===== src/rtl/byte_to_f36_framer.sv =====
// Packs a byte stream with end-of-frame marker into 36-bit {flags, data} FIFO words.
// Frames longer than MAX_BYTES are cut short with a forced EOF and the tail is dropped.
module byte_to_f36_framer #(
   parameter int MAX_BYTES = 1514,
   parameter int CNT_W     = 16
) (
   input  logic             clk,
   input  logic             reset_n,
   input  logic [7:0]       data_in,
   input  logic             data_in_en,
   input  logic             data_in_last,
   output logic             data_in_rdy,
   output logic [31:0]      wr_data_o,
   output logic [3:0]       wr_flags_o,
   output logic             wr_src_rdy_o,
   input  logic             wr_dst_rdy_i,
   output logic [CNT_W-1:0] trunc_count,
   output logic             busy
);
   localparam int FB_W = $clog2(MAX_BYTES + 1);
   localparam logic [FB_W-1:0] MAX_FB = FB_W'(MAX_BYTES);

   typedef enum logic [1:0] {
      IDLE  = 2'd0,
      ACCUM = 2'd1,
      DROP  = 2'd2
   } state_e;

   state_e            state_q, state_d;
   logic [23:0]       acc_q, acc_d;
   logic [1:0]        idx_q, idx_d;
   logic [FB_W-1:0]   fb_q, fb_d;
   logic              sof_pend_q, sof_pend_d;
   logic              out_valid_q, out_valid_d;
   logic [31:0]       data_q, data_d;
   logic [3:0]        flags_q, flags_d;
   logic [CNT_W-1:0]  trunc_q, trunc_d;
   logic              busy_q, busy_d;

   logic              accept_s;
   logic              hit_max_s;
   logic              eof_s;
   logic [FB_W-1:0]   fb_inc_s;
   logic [31:0]       word_s;

   // Next-state: packing, framing, truncation and output register handshake
   always_comb begin
      state_d     = state_q;
      acc_d       = acc_q;
      idx_d       = idx_q;
      fb_d        = fb_q;
      sof_pend_d  = sof_pend_q;
      data_d      = data_q;
      flags_d     = flags_q;
      trunc_d     = trunc_q;
      out_valid_d = out_valid_q;

      // DROP never loads the output register, so it can always swallow bytes
      data_in_rdy = (state_q == DROP) || !out_valid_q || wr_dst_rdy_i;
      accept_s    = data_in_en && data_in_rdy;
      fb_inc_s    = fb_q + FB_W'(1);
      hit_max_s   = (fb_inc_s == MAX_FB);
      eof_s       = data_in_last || hit_max_s;

      word_s = {acc_q, 8'h00};
      case (idx_q)
         2'd0:    word_s[31:24] = data_in;
         2'd1:    word_s[23:16] = data_in;
         2'd2:    word_s[15:8]  = data_in;
         default: word_s[7:0]   = data_in;
      endcase

      if (out_valid_q && wr_dst_rdy_i) begin
         out_valid_d = 1'b0;
      end else begin
         out_valid_d = out_valid_q;
      end

      if (accept_s && (state_q != DROP)) begin
         fb_d    = fb_inc_s;
         state_d = ACCUM;
         if (eof_s || (idx_q == 2'd3)) begin
            out_valid_d = 1'b1;
            data_d      = word_s;
            flags_d     = {(eof_s ? idx_q + 2'd1 : 2'd0), eof_s, sof_pend_q};
            sof_pend_d  = eof_s;
            acc_d       = 24'h000000;
            idx_d       = 2'd0;
         end else begin
            acc_d = word_s[31:8];
            idx_d = idx_q + 2'd1;
         end
         if (data_in_last) begin
            state_d = IDLE;
            fb_d    = '0;
         end else if (hit_max_s) begin
            state_d = DROP;
            fb_d    = '0;
            if (trunc_q != {CNT_W{1'b1}}) begin
               trunc_d = trunc_q + CNT_W'(1);
            end else begin
               trunc_d = trunc_q;
            end
         end else begin
            state_d = ACCUM;
         end
      end else if (accept_s && data_in_last) begin
         state_d = IDLE;
      end else begin
         state_d = state_q;
      end

      busy_d = (state_d != IDLE) || out_valid_d;
   end

   // State and output registers
   always_ff @(posedge clk or negedge reset_n) begin
      if (!reset_n) begin
         state_q     <= IDLE;
         acc_q       <= 24'h000000;
         idx_q       <= 2'd0;
         fb_q        <= '0;
         sof_pend_q  <= 1'b1;
         out_valid_q <= 1'b0;
         data_q      <= 32'h00000000;
         flags_q     <= 4'h0;
         trunc_q     <= '0;
         busy_q      <= 1'b0;
      end else begin
         state_q     <= state_d;
         acc_q       <= acc_d;
         idx_q       <= idx_d;
         fb_q        <= fb_d;
         sof_pend_q  <= sof_pend_d;
         out_valid_q <= out_valid_d;
         data_q      <= data_d;
         flags_q     <= flags_d;
         trunc_q     <= trunc_d;
         busy_q      <= busy_d;
      end
   end

   assign wr_data_o    = data_q;
   assign wr_flags_o   = flags_q;
   assign wr_src_rdy_o = out_valid_q;
   assign trunc_count  = trunc_q;
   assign busy         = busy_q;

endmodule


===== config.mk =====
export PLATFORM = asap7
export DESIGN_NAME = byte_to_f36_framer
export DESIGN_NICKNAME = d
export VERILOG_FILES = /design/src/rtl/byte_to_f36_framer.sv
export SDC_FILE = /design/constraint.sdc
export NUM_CORES = 1
export LEC_CHECK = 0
export BUFFER_PORTS_ARGS = -buffer_cell BUFx3_ASAP7_75t_R
export CAP_MARGIN = 10
export CORE_MARGIN = 1
export CORE_UTILIZATION = 45
export CORNER = TC
export DETAILED_ROUTE_END_ITERATION = 16
export GPL_TIMING_DRIVEN = 0
export PLACE_DENSITY = 0.73
export SETUP_SLACK_MARGIN = 20.0
export SLEW_MARGIN = 20
export SYNTH_ARGS = -nofsm -noshare
export SYNTH_HDL_FRONTEND = slang
export SYNTH_SLANG_ARGS = --single-unit

===== constraint.sdc =====
# times in ps, capacitances in fF
create_clock -name clk -period 355 [get_ports clk]
set_input_delay 17.75 -clock clk [delete_from_list [all_inputs] [get_ports clk]]
set_output_delay 17.75 -clock clk [all_outputs]
set_load 0.5 [all_outputs]

==> results of run 1 <==
## synth_stat cells
library cell  count  area, sq um
BUFx2            17         1.24
INVx1            94         4.11
OAI21x1           8        0.933
OR4x1            15         1.53
AO21x1           40         3.50
NOR2x2            1        0.146
AOI21x1          10         1.17
OA211x2           4        0.467
NAND3x1           1        0.160
BUFx4f            2        0.233
BUFx3             3        0.262
TIEHIx1           1       0.0437
XNOR2x2          10         1.60
DFFASRHQNx1      94         35.6
XNOR2x1           6         1.05
OR3x1            28         2.45
AND2x4            1        0.146
NOR3x1            1        0.160
AND5x1            2        0.233
AO22x1            9         1.18
XOR2x2            1        0.160
AND4x1            3        0.306
OA22x2            1        0.146
OA21x2           30         3.06
OR2x2             8        0.700
AND3x1           19         1.66
AND2x2           14         1.22
OR5x1             8        0.933
NAND2x1           8        0.700
NOR2x1           19         1.66
BUFx6f            1        0.146
AO211x2           1        0.233
AO32x1           27         3.15
## state kept, by name, summed over array words and instances (netlist names), 2 cells and up
signal,count
wr_data_o,32
state_q,2
fb_q,11
acc_q,24
wr_flags_o,4
trunc_count,16
idx_q,2
## stage by stage
| stage | util | std cells | setup WS (ps) | power, mW | hold WS [ps] |
|---|---|---|---|---|---|
| 3_3_place_gp | 0.535 | 739 | 13.2 | 0.645 | 50.3 |
| 4_1_cts | 0.565 | 787 | 19.4 | 0.838 | 3.39 |
| 6_report | 0.569 | 793 | 23.1 | 0.838 | 6.63 |
| 3_5_place_dp | 0.540 | 741 | 10.8 | 0.651 | 33.9 |
| 5_1_grt | 0.569 | 793 | 15.0 | 0.870 | 3.76 |
| 2_1_floorplan | - | 580 | 35.7 | 0.552 | -8.92 |
## final timing paths
path	start	to	slack, ps	cells past startpoint
setup / recovery	fb_q[0]	trunc_count[13]	23	7
hold / removal	data_in_last	fb_q[0]	7	4
min in group asynchronous	reset_n	acc_q[14]	9	5
hold reg to reg	wr_flags_o[1]	wr_flags_o[1]	56	1
setup reg to reg	fb_q[0]	trunc_count[13]	23	7
max in group asynchronous	reset_n	sof_pend_q	253	5
## cells by family (layout without fill, tap and decap cells)
group / count (synthesis) / after routing / share of synthesized area
compound gates: 130 / 130 / 0.197
xor+xnor: 17 / 17 / 0.0400
buf+inv: 117 / 238 / 0.0852
flops: 94 / 94 / 0.507
other cells: 1 / 94 / 0.000622
simple gates: 128 / 128 / 0.171
## where the power goes
group	leakage, nW	switching [mW]	internal [mW]
sequential	15.1	0.0327	0.313
clock	2.10	0.108	0.0753
combinational	46.3	0.147	0.162
total	63.5	0.288	0.550
## repair_timing
item | 4_1_cts | 5_1_grt
pin swaps | 1 | 4
endpoints found under the hold margin | 66 | 0
hold buffers | 27 | 0
endpoints found under the setup margin | 27 | 32
setup buffers | 4 | 6
gates resized for setup | 0 | 4
## cell type report
type	count	area (sq um)
buffer	23	1.97
clock buffer	11	1.33
clock inverter	4	0.350
fill	809	66.7
inverter	94	4.11
multi-input combinational	275	28.7
sequential	94	35.6
tap	92	2.68
tie	94	4.11
timing repair buffer	106	9.35
## worst max-delay path, cell delays in order (launching register included)
cell	delay (ps)
DFFASRHQNx1	60
BUFx3	30
OR5x1	59
AND2x2	30
OR5x1	54
BUFx6f	30
OR3x1	36
XNOR2x1	14
## metal layers
metal | wire [microns] | share of wire | vias up
M1 | - | - | 1977
M2 | 545 | 0.35 | 3008
M3 | 759 | 0.49 | 411
M4 | 195 | 0.12 | 77
M5 | 62 | 0.040 | 0
M6 | 0 | 0 | 0
M7 | 0 | 0 | -
==> results.toml, run 1 <==
[drt]
drt_iter0_markers = 120
ant_nets = 0
vias_per_cell = 6.90
drtPass1Iterations = 3
wl_per_cell_microns = 1.97
drc_errors = 0
routed_wl_microns = 1560
vias = 5473

[run_status]
outcome = "complete, no violations"

[sta]
relSlewSlack = 0.628
tns_ps = 0
worst_pin_slew_ps = 119
max_freq_mhz = 3010
hold_violations = 0
setup_viol = 0
skew_ps = 4.52
slew_violations = 0
timing.final.crit_share = 0.935
rsz0062_at_grt = "true"
min_period_ps = 332

[setup_path]
path_max_fanout = 10
critical_path_class = "flop to flop"
cp-end-kind = "flop"
worst_setup_path_start_kind = "flop"
crit_arrival_ps = 381
required_ps = 404

[floorplanning]
chipWidth_microns = 14.5
initial_core_util = 0.454
rows = 46
core_area_sq_um = 155
die_area_sq_um = 210
fp.dieH_microns = 14.5
pin_count = 68

[yosys]
synth.distinct_cells = 33
ys_ff_latch = 94
netlist_instances = 487
ys_seq_area_frac = 0.507
avgSynthCellArea_sq_um = 0.144
netlist_area_sq_um = 70.3
yosys_warnings = 1

[global_routing]
grt_util_m3 = 0.183
grt.total_usage = 0.0918
grt-ovfl-total = 0
grt_busiest_layer = "M2"
grt.m2_usage = 0.214
grt_pass1_wl_microns = 2460
grt_max_degree = 39
grt_pass1_vias = 4907
use_m4 = 0.0198

[placed_design]
hpwl_microns = 1080
placed_cell_area_sq_um = 83.6
gp_congestion = 0.559
port_buffers = 67

[pwr]
p_per_area_nw_per_um2 = 9500
leakagePower_nw = 63.5
peakVddDrop_uv = 2740

[cells_and_area]
final_area_sq_um = 88.2
diodes = 0
area_growth_pct = 25.4
final_nets = 710
final_cell_mix = "94 x INVx1, 94 x DFFASRHQNx1, 94 x TIEHIx1, 81 x BUFx3, 42 x BUFx2"
drive_above_1_share = 0.308

[clocking]
htreeDepth = 3
clock_sinks = 94
numCtsBuffers = 9
cts_tree = "built"
clockBufferDepth = 2
clock-root-buffer = "BUFx4"
clock_latency_ps = 67
clk_pin_slew_ps = 27

[min_path]
min_path_type = "primary input to flop"

[flow_run]
max-cap-violations = 0
No activity file was read; power rests on OpenSTA's default activity.
==> run 2, diff against run 1 <==
- CORE_ASPECT_RATIO: not set -> 1.75
==> results.toml, run 2 (synthesis results as in run 1) <==
[run_status]
outcome = "complete, no violations"

[drt]
m4_length_microns = 117
drtPass1Iterations = 3
routed_wl_microns = 1570
wl_per_cell_microns = 1.90
wl_m3_microns = 898
drc_errors = 0
drt_iter0_markers = 132
wl_m2_microns = 459
top_layer = "M7"
vias_per_cell = 6.35
ant_nets = 0
vias = 5227

[placed_design]
placed_cell_area_sq_um = 84.4
port_buffers = 67
hpwl_microns = 1150
gp_congestion = 0.563

[cells_and_area]
drive_above_1_share = 0.310
area_growth_pct = 27.1
final_nets = 711
final_area_sq_um = 89.4
final_cell_mix = "94 x INVx1, 94 x DFFASRHQNx1, 94 x TIEHIx1, 81 x BUFx3, 43 x BUFx2"
diodes = 0
largest_reg_flops = 32
nFillCells = 847

[setup_path]
crit_start = "fb_q[2]"
critical_path_class = "flop to flop"
required_ps = 404
timing.rr.end = "wr_flags_o[0]"
regToRegStartpoint = "fb_q[2]"
crit_arrival_ps = 378
cp-end-kind = "flop"
cp-endpoint = "wr_flags_o[0]"
rrSetupSlack_ps = 26
path_max_fanout = 10
worstRegToRegCells = 7
worst_setup_path_start_kind = "flop"

[pwr]
peakVddDrop_uv = 3080
p_per_area_nw_per_um2 = 9180
leakagePower_nw = 63.6
total_power_mw = 0.820

[floorplanning]
rows = 60
core_area_sq_um = 152
chipWidth_microns = 11.5
initial_core_util = 0.462
pin_count = 68
die_area_sq_um = 212
fp.dieH_microns = 18.5

[sta]
hold_slack_ps = 8.02
rsz0062_at_grt = "false"
tns_ps = 0
timing.final.crit_share = 0.926
skew_ps = 5.58
slew_violations = 0
max_freq_mhz = 3040
hold_violations = 0
min_period_ps = 329
setup_viol = 0
relSlewSlack = 0.715
worst_pin_slew_ps = 91.2

[clocking]
clk_pin_slew_ps = 29
htreeDepth = 3
cts_tree = "built"
clock_latency_ps = 69
clock-root-buffer = "BUFx4"
clock_sinks = 94
numCtsBuffers = 9
clockBufferDepth = 2

[global_routing]
grt-ovfl-total = 0
grt_max_degree = 39
grt_pass1_vias = 5071
grt_pass1_wl_microns = 2510
grt.total_usage = 0.0911

[min_path]
min_path_type = "primary input to async pin"

[flow_run]
max-cap-violations = 0
==> run 2: how the worst min path moves through the flow <==
stage	to	slack, ps	depth (start not counted)
final	trunc_count[13]	8	5
after global routing	wr_src_rdy_o	5	5
after CTS	wr_src_rdy_o	5	5
after detailed placement	trunc_count[11]	28	1
after global placement	acc_q[19]	51	2
after floorplan	sof_pend_q	-9	0
==> run 2: layer usage <==
layer  vias up  GRT usage
M5           2     0.0385
M7           -    0.00160
M2        2855      0.164
M1        1982          -
M4          75     0.0197
M6           2   0.000293
M3         311      0.217
==> run 2: area by class of cell <==
class                   count  area [sq um]  share of cell area
flip-flops and latches     94          35.6               0.399
multi-input cells         275          28.8               0.323
repair buffers            107          9.43               0.106
inverters                  94          4.11              0.0460
tie cells                  94          4.11              0.0460
well taps                 120          3.50              0.0391
plain buffers              23          2.03              0.0227
clock buffers              10         0.991              0.0111
clock inverters             6         0.758             0.00848
==> run 2: critical path: stages, from the launching register on <==
cell	delay, ps
DFFASRHQNx1	86
OR4x1	58
OR3x1	40
AND5x2	33
BUFx6f	25
BUFx4f	26
OA21x2	27
AOI21x1	12
==> run 2: metrics by stage <==
stage / std cells / setup slack (ps) / utilization
CTS: 817 / 22.1 / 0.582
detailed placement: 769 / 2.99 / 0.555
finish: 823 / 26.3 / 0.587
global placement: 767 / 8.18 / 0.550
global route: 823 / 18.8 / 0.587
floorplan: 580 / 35.7 / -
==> run 2: repair_timing <==
item / 4_1_cts / 5_1_grt
setup buffers: 5 / 6
hold endpoints to repair: 113 / 0
pin swaps: 2 / 6
hold buffers: 27 / 0
cloned: 0 / 0
setup endpoints to repair: 48 / 43
gates resized for setup: 3 / 2
==> run 2: report_power, final <==
group,total (mW),switching (mW),internal [mW]
clock,0.170,0.112,0.0577
sequential,0.346,0.0327,0.313
combinational,0.305,0.145,0.160
total,0.820,0.290,0.531
